==> config.mk <==
export PLATFORM = asap7
export DESIGN_NAME = rca_seq_ctrl
export DESIGN_NICKNAME = d
export VERILOG_FILES = /design/src/rtl/rca_seq_ctrl.sv
export SDC_FILE = /design/constraint.sdc
export NUM_CORES = 1
export LEC_CHECK = 0
export BUFFER_PORTS_ARGS = -buffer_cell BUFx4_ASAP7_75t_R
export CELL_PAD_IN_SITES_DETAIL_PLACEMENT = 0
export CELL_PAD_IN_SITES_GLOBAL_PLACEMENT = 1
export CORE_ASPECT_RATIO = 1.2
export CORE_UTILIZATION = 47
export CORNER = TC
export DETAILED_ROUTE_END_ITERATION = 12
export HOLD_SLACK_MARGIN = 15.0
export PLACE_DENSITY_LB_ADDON = 0.2
export SYNTH_ARGS = -nofsm -noshare
export SYNTH_HDL_FRONTEND = slang
export SYNTH_HIERARCHICAL = 1
export SYNTH_MINIMUM_KEEP_SIZE = 0
export SYNTH_SLANG_ARGS = --single-unit
==> constraint.sdc <==
# times in ps, capacitances in fF
create_clock -name clk -period 400 [get_ports clk]
set_input_delay 40 -clock clk [delete_from_list [all_inputs] [get_ports clk]]
set_output_delay 40 -clock clk [all_outputs]
set_load 10 [all_outputs]
==> src/rtl/rca_seq_ctrl.sv <==
// Nibble-serial add/subtract sequencer around one 4-bit ripple-carry adder cell.
// Latency: start sampled at edge k, S/Cout/ovf registered at edge k+WIDTH/4, done high the cycle after.
// No backpressure: start is only honoured in IDLE; starts seen in RUN/DONE are dropped, not queued.

// 4-bit ripple-carry adder cell: four full adders chained through w_c.
module rca4_cell (
  input  logic [3:0] i_a,
  input  logic [3:0] i_b,
  input  logic       i_ci,
  output logic [3:0] o_s,
  output logic       o_co
);

  logic [4:0] w_c;

  assign w_c[0] = i_ci;

  // One full adder per bit; carry ripples from bit 0 upward.
  for (genvar g = 0; g < 4; g++) begin : g_fa
    assign o_s[g]   = i_a[g] ^ i_b[g] ^ w_c[g];
    assign w_c[g+1] = (i_a[g] & i_b[g]) | (w_c[g] & (i_a[g] ^ i_b[g]));
  end

  assign o_co = w_c[4];

endmodule

module rca_seq_ctrl #(
  parameter int WIDTH = 16
) (
  input  logic             clk,
  input  logic             rst,
  input  logic             start,
  input  logic             sub,
  input  logic [WIDTH-1:0] A,
  input  logic [WIDTH-1:0] B,
  output logic             busy,
  output logic             done,
  output logic [WIDTH-1:0] S,
  output logic             Cout,
  output logic             ovf
);

  localparam int NIB = WIDTH / 4;
  localparam int CW  = (NIB > 1) ? $clog2(NIB) : 1;
  localparam logic [CW-1:0] LAST = CW'(NIB - 1);

  typedef enum logic [1:0] {
    ST_IDLE = 2'd0,
    ST_RUN  = 2'd1,
    ST_DONE = 2'd2
  } state_t;

  state_t           r_state;
  state_t           w_state_nxt;

  logic [WIDTH-1:0] r_a;
  logic [WIDTH-1:0] r_b;
  logic [WIDTH-1:0] r_sum;
  logic             r_carry;
  logic [CW-1:0]    r_cnt;
  logic             r_a_msb;
  logic             r_b_msb;
  logic [WIDTH-1:0] r_s;
  logic             r_cout;
  logic             r_ovf;

  logic [3:0]       w_sum4;
  logic             w_co;
  logic             w_last;
  logic             w_busy;
  logic             w_done;

  // The single adder cell: works on the low nibble of the shifting operand registers.
  rca4_cell u_rca4 (
    .i_a  (r_a[3:0]),
    .i_b  (r_b[3:0]),
    .i_ci (r_carry),
    .o_s  (w_sum4),
    .o_co (w_co)
  );

  assign w_last = (r_cnt == LAST);

  // State register.
  always_ff @(posedge clk or posedge rst) begin
    if (rst) begin
      r_state <= ST_IDLE;
    end else begin
      r_state <= w_state_nxt;
    end
  end

  // Next-state logic: DONE lasts exactly one cycle.
  always_comb begin
    w_state_nxt = r_state;
    case (r_state)
      ST_IDLE: if (start)  w_state_nxt = ST_RUN;
      ST_RUN:  if (w_last) w_state_nxt = ST_DONE;
      ST_DONE:             w_state_nxt = ST_IDLE;
      default:             w_state_nxt = ST_IDLE;
    endcase
  end

  // Handshake outputs decoded from state.
  always_comb begin
    w_busy = 1'b0;
    w_done = 1'b0;
    case (r_state)
      ST_RUN:  w_busy = 1'b1;
      ST_DONE: w_done = 1'b1;
      default: ;
    endcase
  end

  // Datapath: latch operands on start, shift one nibble per RUN cycle, publish on the last.
  always_ff @(posedge clk or posedge rst) begin
    if (rst) begin
      r_a     <= '0;
      r_b     <= '0;
      r_sum   <= '0;
      r_carry <= 1'b0;
      r_cnt   <= '0;
      r_a_msb <= 1'b0;
      r_b_msb <= 1'b0;
      r_s     <= '0;
      r_cout  <= 1'b0;
      r_ovf   <= 1'b0;
    end else if (r_state == ST_IDLE) begin
      if (start) begin
        // Subtraction is A + ~B + 1: invert B here and seed the carry with 1.
        r_a     <= A;
        r_b     <= sub ? ~B : B;
        r_carry <= sub;
        r_cnt   <= '0;
        r_a_msb <= A[WIDTH-1];
        r_b_msb <= sub ? ~B[WIDTH-1] : B[WIDTH-1];
      end
    end else if (r_state == ST_RUN) begin
      r_sum   <= {w_sum4, r_sum[WIDTH-1:4]};
      r_a     <= {4'h0, r_a[WIDTH-1:4]};
      r_b     <= {4'h0, r_b[WIDTH-1:4]};
      r_carry <= w_co;
      r_cnt   <= r_cnt + CW'(1);
      if (w_last) begin
        // Result MSB is bit 3 of the nibble being written right now.
        r_s    <= {w_sum4, r_sum[WIDTH-1:4]};
        r_cout <= w_co;
        r_ovf  <= (r_a_msb == r_b_msb) && (w_sum4[3] != r_a_msb);
      end
    end
  end

  assign busy = w_busy;
  assign done = w_done;
  assign S    = r_s;
  assign Cout = r_cout;
  assign ovf  = r_ovf;

endmodule

==> asap7_excerpts/config.mk <==
# From asap7/config.mk (excerpt)
# A value set with ?= is a default, which the design's own settings replace.
export DONT_USE_CELLS          = *x1p*_ASAP7* *xp*_ASAP7*
export DONT_USE_CELLS          += SDF* ICG*
export PLACE_DENSITY ?= 0.60
export MIN_ROUTING_LAYER       ?= M2
export MIN_CLK_ROUTING_LAYER   ?= M4
export MAX_ROUTING_LAYER       ?= M7
==> asap7_excerpts/tech.lef <==
# From asap7/lef/asap7_tech_1x_201209.lef (excerpt)
LAYER M2
  TYPE ROUTING ;
  DIRECTION HORIZONTAL ;
  WIDTH 0.018 ;
  PITCH 0.045 0.036 ;
END M2
LAYER M3
  TYPE ROUTING ;
  DIRECTION VERTICAL ;
  PITCH 0.036 ;
  WIDTH 0.018 ;
END M3
LAYER M4
  TYPE ROUTING ;
  DIRECTION HORIZONTAL ;
  PITCH 0.048 ;
  WIDTH 0.024 ;
END M4
LAYER M5
  TYPE ROUTING ;
  DIRECTION VERTICAL ;
  PITCH 0.048 ;
  WIDTH 0.024 ;
END M5
LAYER M6
  TYPE ROUTING ;
  DIRECTION HORIZONTAL ;
  PITCH 0.064 ;
  WIDTH 0.032 ;
END M6
LAYER M7
  TYPE ROUTING ;
  DIRECTION VERTICAL ;
  PITCH 0.064 ;
  WIDTH 0.032 ;
  TYPE ROUTING ;
  DIRECTION VERTICAL ;
END M7
# From asap7/lef/asap7sc7p5t_28_R_1x_220121a.lef (excerpt)
SITE asap7sc7p5t
  CLASS CORE ;
  SIZE 0.054 BY 0.270 ;
END asap7sc7p5t
==> asap7_excerpts/setRC.tcl <==
# From asap7/setRC.tcl (excerpt)
# Resistance in kohm and capacitance in fF, per um of wire. Final timing uses extracted values instead.
set_layer_rc -layer M2 -resistance 4.62311E-02 -capacitance 1.84542E-01
set_layer_rc -layer M3 -resistance 3.63251E-02 -capacitance 1.53955E-01
set_layer_rc -layer M4 -resistance 2.03083E-02 -capacitance 1.89434E-01
set_layer_rc -layer M5 -resistance 1.93005E-02 -capacitance 1.71593E-01
set_layer_rc -layer M6 -resistance 1.18619E-02 -capacitance 1.76146E-01
set_layer_rc -layer M7 -resistance 1.25311E-02 -capacitance 1.47030E-01
set_wire_rc -signal -resistance 3.23151E-02 -capacitance 1.73323E-01
set_wire_rc -clock -resistance 5.13971E-02 -capacitance 1.44549E-01
==> asap7_excerpts/cells.lib <==
/* An excerpt, not the whole library; the values are those that the flow read. Cells: for some kinds
   of gate, the type with the most instances after synthesis (run 1). It also covers part of the
   worst setup path after synthesis (run 1). Some of that path's arcs have their delay table, with
   only the index points near the path's slews and loads. Of an arc's conditions, only those that
   set its delay on the path are kept. The other tables are samples, cut to their first index
   points. Units and nominal conditions, the same in each file, are given once. Everything else is
   left out. */
/* asap7/lib/NLDM/asap7sc7p5t_AO_RVT_TT_nldm_211120.lib.gz */
library (asap7sc7p5t_AO_RVT_TT_nldm_211120) {
  delay_model : table_lookup;
  capacitive_load_unit (1,ff);
  leakage_power_unit : "1pW";
  time_unit : "1ps";
  voltage_unit : "1V";
  nom_temperature : 25;
  nom_voltage : 0.7;
  operating_conditions (PVT_0P7V_25C) {
    process : 1;
    temperature : 25;
    voltage : 0.7;
  }
  lu_table_template (delay_template_7x7_x1) {
    variable_1 : input_net_transition;
    variable_2 : total_output_net_capacitance;
  }
  cell (AOI21x1_ASAP7_75t_R) {
    area : 0.11664;
    pin (Y) {
      direction : output;
      function : "(!A1 * !B) + (!A2 * !B)";
      max_capacitance : 23.04;
      timing () {
        related_pin : "A2";
        timing_sense : negative_unate;
        timing_type : combinational;
        cell_rise (delay_template_7x7_x1) {
          index_1 ("5, 10");
          index_2 ("0.36, 0.72");
          values ( \
            "8.81627, 10.2534", \
            "10.205, 11.6247" \
          );
        }
      }
    }
    pin (A1) {
      direction : input;
      capacitance : 1.11252;
    }
    pin (A2) {
      direction : input;
      capacitance : 0.963289;
    }
    pin (B) {
      direction : input;
      capacitance : 1.13437;
    }
  }
}
/* asap7/lib/NLDM/asap7sc7p5t_INVBUF_RVT_TT_nldm_220122.lib.gz */
library (asap7sc7p5t_INVBUF_RVT_TT_nldm_211120) {
  lu_table_template (delay_template_7x7_x1) {
    variable_1 : input_net_transition;
    variable_2 : total_output_net_capacitance;
  }
  cell (INVx1_ASAP7_75t_R) {
    area : 0.04374;
    leakage_power () {
      value : 51.1588;
    }
    pin (Y) {
      direction : output;
      function : "!A";
      max_capacitance : 46.08;
    }
    pin (A) {
      direction : input;
      capacitance : 0.619928;
    }
  }
  cell (INVx3_ASAP7_75t_R) {
    area : 0.0729;
    pin (Y) {
      direction : output;
      function : "!A";
      max_capacitance : 92.16;
      timing () {
        related_pin : "A";
        timing_sense : negative_unate;
        timing_type : combinational;
        cell_fall (delay_template_7x7_x1) {
          index_1 ("40, 80, 160");
          index_2 ("1.44, 2.88");
          values ( \
            "10.9016, 14.5221", \
            "14.0775, 19.1248", \
            "18.0532, 24.9279" \
          );
        }
      }
    }
    pin (A) {
      direction : input;
      capacitance : 1.76686;
    }
  }
}
/* asap7/lib/NLDM/asap7sc7p5t_OA_RVT_TT_nldm_211120.lib.gz */
library (asap7sc7p5t_OA_RVT_TT_nldm_211120) {
  lu_table_template (delay_template_7x7_x1) {
    variable_1 : input_net_transition;
    variable_2 : total_output_net_capacitance;
  }
  cell (OA21x2_ASAP7_75t_R) {
    area : 0.10206;
    pin (Y) {
      direction : output;
      function : "(A1 * B) + (A2 * B)";
      max_capacitance : 92.16;
      timing () {
        related_pin : "B";
        timing_sense : positive_unate;
        timing_type : combinational;
        when : "(A1 * !A2)";
        cell_fall (delay_template_7x7_x1) {
          index_1 ("10, 20, 40");
          index_2 ("1.44, 2.88, 5.76");
          values ( \
            "18.7101, 21.695, 26.8477", \
            "22.3075, 25.2924, 30.4652", \
            "28.3945, 31.4929, 36.7573" \
          );
        }
      }
    }
    pin (A1) {
      direction : input;
      capacitance : 0.554684;
    }
    pin (A2) {
      direction : input;
      capacitance : 0.584891;
    }
    pin (B) {
      direction : input;
      capacitance : 0.572654;
    }
  }
}
/* asap7/lib/NLDM/asap7sc7p5t_SEQ_RVT_TT_nldm_220123.lib */
library (asap7sc7p5t_SEQ_RVT_TT_nldm_220123) {
  lu_table_template (delay_template_7x7) {
    variable_1 : input_net_transition;
    variable_2 : total_output_net_capacitance;
  }
  power_lut_template (passive_power_template_7x1) {
    variable_1 : input_transition_time;
  }
  cell (DFFASRHQNx1_ASAP7_75t_R) {
    area : 0.37908;
    leakage_power () {
      value : 288.555;
    }
    pin (QN) {
      direction : output;
      function : "IQN";
      max_capacitance : 46.08;
      timing () {
        related_pin : "CLK";
        timing_sense : non_unate;
        timing_type : rising_edge;
        cell_rise (delay_template_7x7) {
          index_1 ("5, 10, 20");
          index_2 ("0.72, 1.44, 2.88");
          values ( \
            "51.286, 56.4726, 65.0016", \
            "53.0107, 58.1956, 66.7304", \
            "56.3661, 61.5683, 70.0939" \
          );
        }
      }
    }
    pin (CLK) {
      direction : input;
      capacitance : 0.462899;
      internal_power () {
        when : "(!D * !RESETN * !SETN * !QN)";
        rise_power (passive_power_template_7x1) {
          index_1 ("5, 10");
          values ( \
            "0.267014, 0.264108" \
          );
        }
      }
    }
    pin (D) {
      direction : input;
      capacitance : 0.561679;
    }
    pin (RESETN) {
      direction : input;
      capacitance : 0.73979;
    }
    pin (SETN) {
      direction : input;
      capacitance : 1.07945;
    }
    ff (IQN,IQNN) {
      clear : "!SETN";
      clocked_on : "CLK";
      next_state : "!D";
      preset : "!RESETN";
    }
  }
}
/* asap7/lib/NLDM/asap7sc7p5t_SIMPLE_RVT_TT_nldm_211120.lib.gz */
library (asap7sc7p5t_SIMPLE_RVT_TT_nldm_211120) {
  lu_table_template (delay_template_7x7_x1) {
    variable_1 : input_net_transition;
    variable_2 : total_output_net_capacitance;
  }
  cell (AND3x1_ASAP7_75t_R) {
    area : 0.08748;
    leakage_power () {
      value : 100.76;
    }
    pin (Y) {
      direction : output;
      function : "(A * B * C)";
      max_capacitance : 46.08;
    }
    pin (A) {
      direction : input;
      capacitance : 0.589755;
    }
    pin (B) {
      direction : input;
      capacitance : 0.553015;
    }
    pin (C) {
      direction : input;
      capacitance : 0.55229;
    }
  }
  cell (FAx1_ASAP7_75t_R) {
    area : 0.20412;
    pin (CON) {
      direction : output;
      function : "(!A * !B) + (!A * !CI) + (!B * !CI)";
      max_capacitance : 46.08;
      timing () {
        related_pin : "CI";
        timing_sense : negative_unate;
        timing_type : combinational;
        when : "(!A * B)";
        cell_rise (delay_template_7x7_x1) {
          index_1 ("5, 10, 20");
          index_2 ("1.44, 2.88");
          values ( \
            "24.3588, 35.7799", \
            "25.8776, 37.3081", \
            "28.9828, 40.3977" \
          );
        }
      }
    }
    pin (SN) {
      direction : output;
      function : "(A * B * !CI) + (A * !B * CI) + (!A * B * CI) + (!A * !B * !CI)";
      max_capacitance : 46.08;
      timing () {
        related_pin : "CI";
        timing_sense : non_unate;
        timing_type : combinational;
        cell_rise (delay_template_7x7_x1) {
          index_1 ("5, 10, 20, 40");
          index_2 ("1.44, 2.88, 5.76");
          values ( \
            "47.2193, 72.7181, 123.609", \
            "48.6914, 74.2647, 125.187", \
            "51.8091, 77.2825, 128.524", \
            "57.8318, 83.7153, 134.337" \
          );
        }
      }
    }
    pin (A) {
      direction : input;
      capacitance : 1.82696;
    }
    pin (B) {
      direction : input;
      capacitance : 1.99671;
    }
    pin (CI) {
      direction : input;
      capacitance : 1.49446;
    }
  }
  cell (OR3x1_ASAP7_75t_R) {
    area : 0.08748;
    pin (Y) {
      direction : output;
      function : "(A) + (B) + (C)";
      max_capacitance : 46.08;
      timing () {
        related_pin : "A";
        timing_sense : positive_unate;
        timing_type : combinational;
        cell_fall (delay_template_7x7_x1) {
          index_1 ("5, 10, 20, 40");
          index_2 ("0.72, 1.44, 2.88");
          values ( \
            "25.7458, 29.3404, 35.2803", \
            "26.7856, 30.3813, 36.3023", \
            "29.6559, 33.2429, 39.1567", \
            "35.1281, 38.7962, 44.7739" \
          );
        }
      }
    }
    pin (A) {
      direction : input;
      capacitance : 0.591509;
    }
    pin (B) {
      direction : input;
      capacitance : 0.553062;
    }
    pin (C) {
      direction : input;
      capacitance : 0.553348;
    }
  }
}
* After elaboration in Yosys (flattened, before gate mapping) *
Index checks and enable logic that the tools add are counted.

word-level totals
  flip-flop bits (word level) = 73

cells by class
  $add $sub $neg = 1
  equality and inequality tests = 7
  multiplexer cells = 19
  bitwise logic cells = 23
  reduce and logical (&&, ||, !) cells = 8

operators by type and width
  operator               number
  $mux W16               7
  $not A16 Y16           1
  $mux W2                5
  $and A1 B1 Y1          8
  $reduce_and A2 Y1      4
  $xor A1 B1 Y1          8
  $mux W1                6
  $eq A2 B2 Y1 const B   2
  $ne A2 B2 Y1 const B   2
  $or A1 B1 Y1           4
  $pmux W2 S2            1
  $reduce_and A3 Y1      1
  $add A2 B1 Y2 const B  1
  $eq A2 B1 Y1 const B   1
  $logic_not A2 Y1       1
  $not A1 Y1             2
  $reduce_bool A2 Y1     1
  $eq A1 B1 Y1           1
  $logic_and A1 B1 Y1    1
  $ne A1 B1 Y1           1

* Depth between registers and ports, before layout *
Gate-level depths: netlist (run 1).

  word-level depth = 11
  depth in mapped cells = 12
  mapped depth without buffers = 12

* By module *
The synthesis (run 1) kept the hierarchy.

by module, submodules not included
  module        times used  cells each  area an instance (um^2)  seq. area each (um^2)
  rca_seq_ctrl  1           315         49.470                   26.157
  rca4_cell     1           12          1.400                    0.000

* Least setup slack after synthesis (run 1) *
No wires, ideal clock.

  path kind = reg2reg
  start = reg r_b[0]
  end = reg r_ovf, in the netlist ovf
  library setup time = 22.3 ps
  arrival = 325.5 ps
  data required time = 377.7 ps
  path slack = 52.2 ps
  cell stages (with the launch flop) = 13
  path buffers = 0
  clock period less this slack = 347.8 ps
  cells stage by stage = DFFASRHQNx1 INVx1 FAx1 INVx3 FAx1 INVx3 FAx1 INVx3 FAx1 INVx3 OR3x1 OA21x2 AOI21x1

between the ends
  longest elaborated chain between the ends = 10

ends and longest elaborated chain
  what                     RTL line  text
  from (decl)              58        logic [WIDTH-1:0] r_b;
  from (signal assigned)   133       r_b <= sub ? ~B : B;
  from (signal assigned)   142       r_b <= {4'h0, r_b[WIDTH-1:4]};
  $xor A1 B1 Y1            21        assign w_c[g+1] = (i_a[g] & i_b[g]) | (w_c[g] & (i_a[g] ^ i_b[g]));
  $and A1 B1 Y1            21
  $or A1 B1 Y1 (*)         21
  $and A1 B1 Y1 (*)        21
  $or A1 B1 Y1 (*)         21
  $and A1 B1 Y1 (*)        21
  $or A1 B1 Y1 (*)         21
  $xor A1 B1 Y1 (*)        20        assign o_s[g] = i_a[g] ^ i_b[g] ^ w_c[g];
  named net w_sum4[3]      68        logic [3:0] w_sum4;
  $ne A1 B1 Y1 (*)         149       r_ovf <= (r_a_msb == r_b_msb) && (w_sum4[3] != r_a_msb);
  $logic_and A1 B1 Y1 (*)  149
  to (signal assigned)     149
  to (decl)                66        logic r_ovf;

The timed path passes the listed nets; every way through them passes the cells marked *.
A chain may end at the register's enable or synchronous reset.

* Worst setup path in the final report (run 1) *
Ends and elaborated chain as after synthesis.

* The excerpt's cells in the synthesized netlist (run 1) *
cells by type
  cell type         number  total area (um^2)
  DFFASRHQNx1       69      26.157
  INVx1             61      2.668
  AND3x1            24      2.100
  AOI21x1           18      2.100
  OA21x2            17      1.735
  INVx3             8       0.583
  FAx1              4       0.816
  OR3x1             2       0.175
  other types (24)  124     14.536
  total             327     50.870

* Cell delays on the worst setup path before layout (run 1) *
No wires, ideal clock.

start of the path
  path kind = reg2reg
  clock arrival at the launching flip-flop = 0.0 ps

arc by arc
  cell type    pins       edges         input slew (ps)  fanout  load capacitance (fF)  arc delay (ps)
  DFFASRHQNx1  CLK to QN  rise to rise  0.0              1       0.62                   48.8
  INVx1        A to Y     rise to fall  18.1             2       2.51                   16.5
  FAx1         B to CON   fall to rise  20.4             1       1.77                   33.8
  INVx3        A to Y     rise to fall  50.9             1       1.83                   12.8
  FAx1         A to CON   fall to rise  14.5             1       1.77                   30.7
  INVx3        A to Y     rise to fall  50.8             1       1.49                   11.9
  FAx1         CI to CON  fall to rise  13.5             1       1.77                   29.5
  INVx3        A to Y     rise to fall  50.9             1       1.49                   11.9
  FAx1         CI to SN   fall to rise  13.5             1       1.77                   55.6
  INVx3        A to Y     rise to fall  61.9             4       2.65                   16.3
  OR3x1        A to Y     fall to fall  18.6             1       0.57                   28.5
  OA21x2       B to Y     fall to fall  11.4             1       0.96                   18.2
  AOI21x1      A2 to Y    fall to rise  9.8              1       0.56                   10.9

end of the path
  arrival = 325.5 ps
  data required time = 377.7 ps
  path slack = 52.2 ps

==> out/metrics.yaml, run 1 <==
sta:
  fin_skew_ps: 3.759
  fmax_mhz: 2782
  tightest_slew_ps: 147.3
  setup_viol: 0
  rsz0062_at_grt: "false"
  relSlewSlack_pct: 53.96
  tns_ps: 0
  finalCritPeriodShare_pct: 89.85
  finalCriticalPeriod_ps: 359.4
  finalHoldViolCount: 0
  slew_viol_final: 0
cells_and_area:
  nFillCells: 573
  nets: 488
  final_cell_mix: "DFFASRHQNx1, TIEHIx1, BUFx4"
  syn_to_final_growth_pct: 22.90
  drive_gt1_share_pct: 31.86
  antennaDiodeCount: 0
outcome:
  outcome: "finished clean"
clock_tree:
  cts_setup_buffers: 0
  cts_tree: "done"
  h-tree-depth: 3
  cts_sinks: 69
  cts_buffers: 9
  clockRootBuffer: "BUFx4"
  clkLatencyLatePin_ps: 62
  clk_pin_slew_worst_paths_ps: 21
  clockBufferDepth: 2
  cts_resized: 0
  hold_buffers: 5
critical_path:
  crit_type: "flip-flop to flip-flop"
  arrival_ps: 403
  crit_path_end_kind: "flip-flop"
  cp.required_ps: 443
  crit_fanout: 4
  start_kind: "flip-flop"
pwr:
  seq_power_share_pct: 33.4
  p_total_mw: 1.167
  p_per_area_nw_per_um2: 18660
  p_leak_nw: 40.14
  power.share.clock_pct: 12.6
  p_sw_uw: 487.6
  combPwrFrac_pct: 54.0
  p_int_uw: 679.0
  vdd.ir_drop.worst_mv: 5.719
  switching_share_pct: 41.79
floorplanning:
  coreArea_sq_um: 104.6
  boundaryPins: 56
  rows: 41
  initial_core_util_pct: 48.63
  die_area_sq_um: 154.0
  die_w_um: 11.50
  fp.dieH_um: 13.40
placed_design:
  routabilityCongestion: 0.5119
  portBuffers: 55
  place_hpwl_um: 649.6
detailed_routing:
  drt-total-wl_um: 934
  vias: 3378
  drtIter0Drc: 114
  postRouteAntennaNets: 0
  viasPerCell: 6.326
  dr.pass1.iters: 4
  wl_per_cell_um: 1.749
  drc: 0
global_routing:
  grt_pass1_wl_um: 1552
  track_usage_pct: 7.922
  grt_pass1_vias: 3332
  grt-ovfl-total: 0
  grt_max_degree: 70
yosys:
  synth_warnings: 33
  netlist_instances: 327
  synth_top_area_share_pct: 51.42
  synth_seq_area_share_pct: 51.42
  yosys.area.top_type: "DFFASRHQNx1"
  synthTopCellsByArea: "DFFASRHQNx1, INVx1, XOR2x2, AND3x1, AOI21x1"
  syn_area_sq_um: 50.87
  synth_cell_types: 32
  ys_ff_latch: 69
  avgSynthCellArea_sq_um: 0.1556
job:
  cap_violations: 0
hold_path:
  hold_class: "input pin to asynchronous set/reset pin"
## final timing paths
kind,from,end,slack [ps],cells after the start
max,r_b[0],ovf,41,12
min,rst,S[6],16,3
max reg2reg,r_b[0],ovf,41,12
min reg2reg,S[6],S[6],57,1
max in group asynchronous,rst,r_b[15],344,3
min in group clk,A[12],r_a[12],24,3
## metal layers
layer	GRT usage (%)	wire length, um	share of wire [%]	vias up
M7	0	0	0	-
M4	2.418	68	7.3	41
M5	3.881	45	4.8	0
M1	-	-	-	1267
M3	16.09	484	52	160
M6	0	0	0	0
M2	16.68	335	36	1910
## flip-flops by register name (all words and copies together) (netlist names)
name	cells
Cout	1
S	16
ovf	1
r_a	16
r_a_msb	1
r_b	16
r_b_msb	1
r_carry	1
r_cnt	2
r_state	2
r_sum	12
## cells by family (layout without fill, tap and decap cells)
group                      Yosys count  count (layout)  synth area share, %
buffers and inverters               96             153                11.03
AOI/OAI and AO/OA                   89              89                21.12
DFF                                 69              69                51.42
and+or+nand+nor                     52              52                9.688
xor gates and xnor gates            16              16                5.044
adders and majority gates            4               4                1.605
other                                1              69              0.08598
## cells in the mapped netlist, drive strengths merged
| master | instances |
|---|---|
| XNOR2 | 1 |
| NAND3 | 1 |
| OA21 | 17 |
| OR3 | 2 |
| AO22 | 13 |
| OAI21 | 1 |
| INV | 70 |
| NAND2 | 4 |
| AND4 | 8 |
| TIEHI | 1 |
| NOR2 | 1 |
| OAI22 | 1 |
| BUF | 26 |
| XOR2 | 15 |
| AOI21 | 18 |
| FA | 4 |
| AND3 | 24 |
| OA222 | 12 |
| OR2 | 1 |
| AND2 | 2 |
| AO31 | 1 |
| OA31 | 1 |
| OR4 | 9 |
| AO32 | 7 |
| AO21 | 18 |
| DFFASRHQN | 69 |
## stage by stage
stage	setup WS (ps)	util (%)	hold slack (ps)	instance area, sq um	std cells
2_1_floorplan	52.16	-	50.67	53.84	395
3_3_place_gp	44.23	57.70	57.53	60.36	514
3_5_place_dp	40.06	57.70	58.34	60.36	514
4_1_cts	39.86	59.76	18.16	62.52	534
5_1_grt	24.46	59.76	17.11	62.52	534
6_report	40.61	59.76	16.15	62.52	534
## critical path: stages, from the launching register on
cell and delay [ps]:
DFFASRHQNx1 56, INVx1 18, FAx1 35, INVx3 13, FAx1 31, INVx3 12, FAx1 30, INVx3 12
FAx1 56, INVx3 17, OR3x1 29, OA21x2 19, AOI21x1 11
## power groups by stage
| stage | logic (mW) | registers, mW | clock network [mW] |
|---|---|---|---|
| final | 0.630 | 0.389 | 0.148 |
| after global routing | 0.661 | 0.395 | 0.156 |
| after CTS | 0.634 | 0.390 | 0.149 |
| after detailed placement | 0.631 | 0.396 | 0 |
| after global placement | 0.627 | 0.394 | 0 |
| after floorplan | 0.551 | 0.386 | 0 |
## final cells by class
type	instances	area [sq um]	area share [%]
Tap cell	82	2.391	3.825
Multi-Input combinational cell	161	19.06	30.48
Clock buffer	15	1.793	2.868
Tie cell	69	3.018	4.827
Timing Repair Buffer	68	6.736	10.77
Sequential cell	69	26.16	41.84
Inverter	70	3.368	5.387
Note: power is estimated with default switching activity, not from simulation.
==> inputs of run 2 (changes only) <==
- CORE_UTILIZATION: 47 -> 48
- CTS_BUF_LIST: not set -> BUFx2_ASAP7_75t_R BUFx4_ASAP7_75t_R BUFx8_ASAP7_75t_R
- CTS_CLUSTER_SIZE: not set -> 24
- RECOVER_POWER: not set -> 100
==> run 2 against run 1 <==
  * Sequential share of layout area increased by 0.79 points
  * Highest routed layer unchanged
  * Register-to-register slack barely moved
  * Sequential cell count stayed put
  * Clock-buffer cell count shrank 3
  * Critical path depth is the same
  * Sequential power decreased by 1%
  * Via count fell by 1.8%
  * Non-clock buffer count down 2
  * Worst setup slack improved by 0.13 ps
==> out/metrics.yaml, run 2 (synthesized netlist as in run 1, its figures left out) <==
outcome:
  outcome: "finished clean"  # unchanged
floorplanning:
  initial_core_util_pct: 49.19  # was 48.63%
  fp.dieH_um: 13.28  # was 13.40 um
  boundaryPins: 56  # unchanged
  die_area_sq_um: 151.3  # was 154.0 sq um
  rows: 41  # unchanged
  die_w_um: 11.40  # was 11.50 um
  coreArea_sq_um: 103.4  # was 104.6 sq um
detailed_routing:
  wl_m2_um: 333  # was 335 um
  drtIter0Drc: 124  # was 114
  dr_wl_m3_um: 478  # was 484 um
  viasPerCell: 6.225  # was 6.326
  wl_per_cell_um: 1.735  # was 1.749 um
  vias: 3318  # was 3,378
  postRouteAntennaNets: 0  # unchanged
  drt-total-wl_um: 925  # was 934 um
  wl_m4_um: 66  # was 68 um
  drc: 0  # unchanged
  dr.pass1.iters: 4  # unchanged
placed_design:
  dpl_cell_area_sq_um: 60.19  # was 60.36 sq um
  routabilityCongestion: 0.5145  # was 0.5119
  portBuffers: 55  # unchanged
  place_hpwl_um: 642.5  # was 649.6 um
critical_path:
  crit_fanout: 4  # unchanged
  crit_type: "flip-flop to flip-flop"  # unchanged
  start_kind: "flip-flop"  # unchanged
  arrival_ps: 403  # about the same
  reg2regPathDepth: 12  # unchanged
  crit_path_end_kind: "flip-flop"  # unchanged
  cp.required_ps: 443  # about the same
pwr:
  p_per_area_nw_per_um2: 18380  # was 18,660 nW/um^2
  vdd.ir_drop.worst_mv: 5.964  # was 5.719 mV
  p_total_mw: 1.128  # was 1.167 mW
  p_leak_nw: 37.84  # was 40.14 nW
sta:
  slew_viol_final: 0  # unchanged
  fmax_mhz: 2783  # was 2782 MHz
  fin_skew_ps: 3.905  # was 3.759 ps
  setup_viol: 0  # unchanged
  finalCriticalPeriod_ps: 359.3  # was 359.4 ps
  tightest_slew_ps: 305.9  # was 147.3 ps
  finalHoldViolCount: 0  # unchanged
  relSlewSlack_pct: 4.417  # was 53.96%
  tns_ps: 0  # unchanged
  rsz0062_at_grt: "false"  # unchanged
  finalCritPeriodShare_pct: 89.82  # was 89.85%
cells_and_area:
  nets: 486  # was 488
  drive_gt1_share_pct: 31.04  # was 31.86%
  final_util_pct: 59.34  # was 59.76%
  syn_to_final_growth_pct: 20.64  # was 22.90%
  antennaDiodeCount: 0  # unchanged
  final_cell_mix: "DFFASRHQNx1, TIEHIx1, INVx1"  # was DFFASRHQNx1, TIEHIx1, BUFx4
  fin_area_sq_um: 61.37  # was 62.52 sq um
job:
  cap_violations: 0  # unchanged
global_routing:
  grt_max_degree: 36  # was 70
  track_usage_pct: 8.061  # was 7.922%
  grt_pass1_wl_um: 1544  # was 1552 um
  grt_pass1_vias: 3236  # was 3,332
  grt-ovfl-total: 0  # unchanged
hold_path:
  hold_path_depth: 3
  hold_class: "input pin to flip-flop"  # was input pin to asynchronous set/reset pin
clock_tree:
  cts_setup_buffers: 0  # unchanged
  cts_tree: "done"  # unchanged
  h-tree-depth: 3  # unchanged
  cts_buffers: 9  # unchanged
  hold_buffers: 5  # unchanged
  clockRootBuffer: "BUFx4"  # unchanged
  clk_pin_slew_worst_paths_ps: 22  # was 21 ps
  clockBufferDepth: 2  # unchanged
  cts_sinks: 69  # unchanged
  cts_resized: 0  # unchanged
  clkLatencyLatePin_ps: 63  # was 62 ps
-- run 2: final cells by class --
cell class                 count  area (sq um)
clock inverter                 4        0.2624
multi-input combinational    161         19.00
sequential                    69         26.16
timing repair buffer          66         5.905
inverter                      70         3.295
tie                           69         3.018
tap                           82         2.391
clock buffer                  12         1.341
fill                         596         42.05
-- run 2: path summary, 6_finish.rpt --
path,from,to,slack (ps)
max in group asynchronous,rst,r_b[10],170
min,A[14],r_a[14],24
max reg2reg,r_b[0],ovf,41
max,r_b[0],ovf,41
min in group asynchronous,rst,S[6],59
min reg2reg,S[4],S[4],57
-- run 2: power by group --
group	internal (mW)	switching, mW	leakage (nW)	total, mW
clock	0.0626	0.0713	1.88	0.134
sequential	0.338	0.0460	12.2	0.384
combinational	0.239	0.371	23.8	0.610
-- run 2: critical path, stage by stage, from the launching register on --
cell and delay [ps]:
DFFASRHQNx1 56, INVx1 18, FAx1 36, INVx3 13, FAx1 31, INVx3 12
FAx1 30, INVx3 12, FAx1 56, INVx3 17, OR3x1 29, OA21x2 18
AOI21x1 11
-- run 2: layer usage --
metal	GRT usage [%]	share of wire [%]	vias to the layer above
M7	0	0	-
M6	0	0	0
M5	4.036	5.1	0
M4	2.267	7.1	47
M3	15.58	52	160
M2	18.00	36	1847
M1	-	-	1264
-- run 2: stage by stage --
stage               hold WS, ps  std cells  setup WS (ps)
floorplan                 50.67        395          52.16
global placement          57.61        512          43.95
detailed placement        58.21        512          39.12
CTS                       17.38        533          39.36
global route              20.12        533          23.84
finish                    23.67        533          40.74
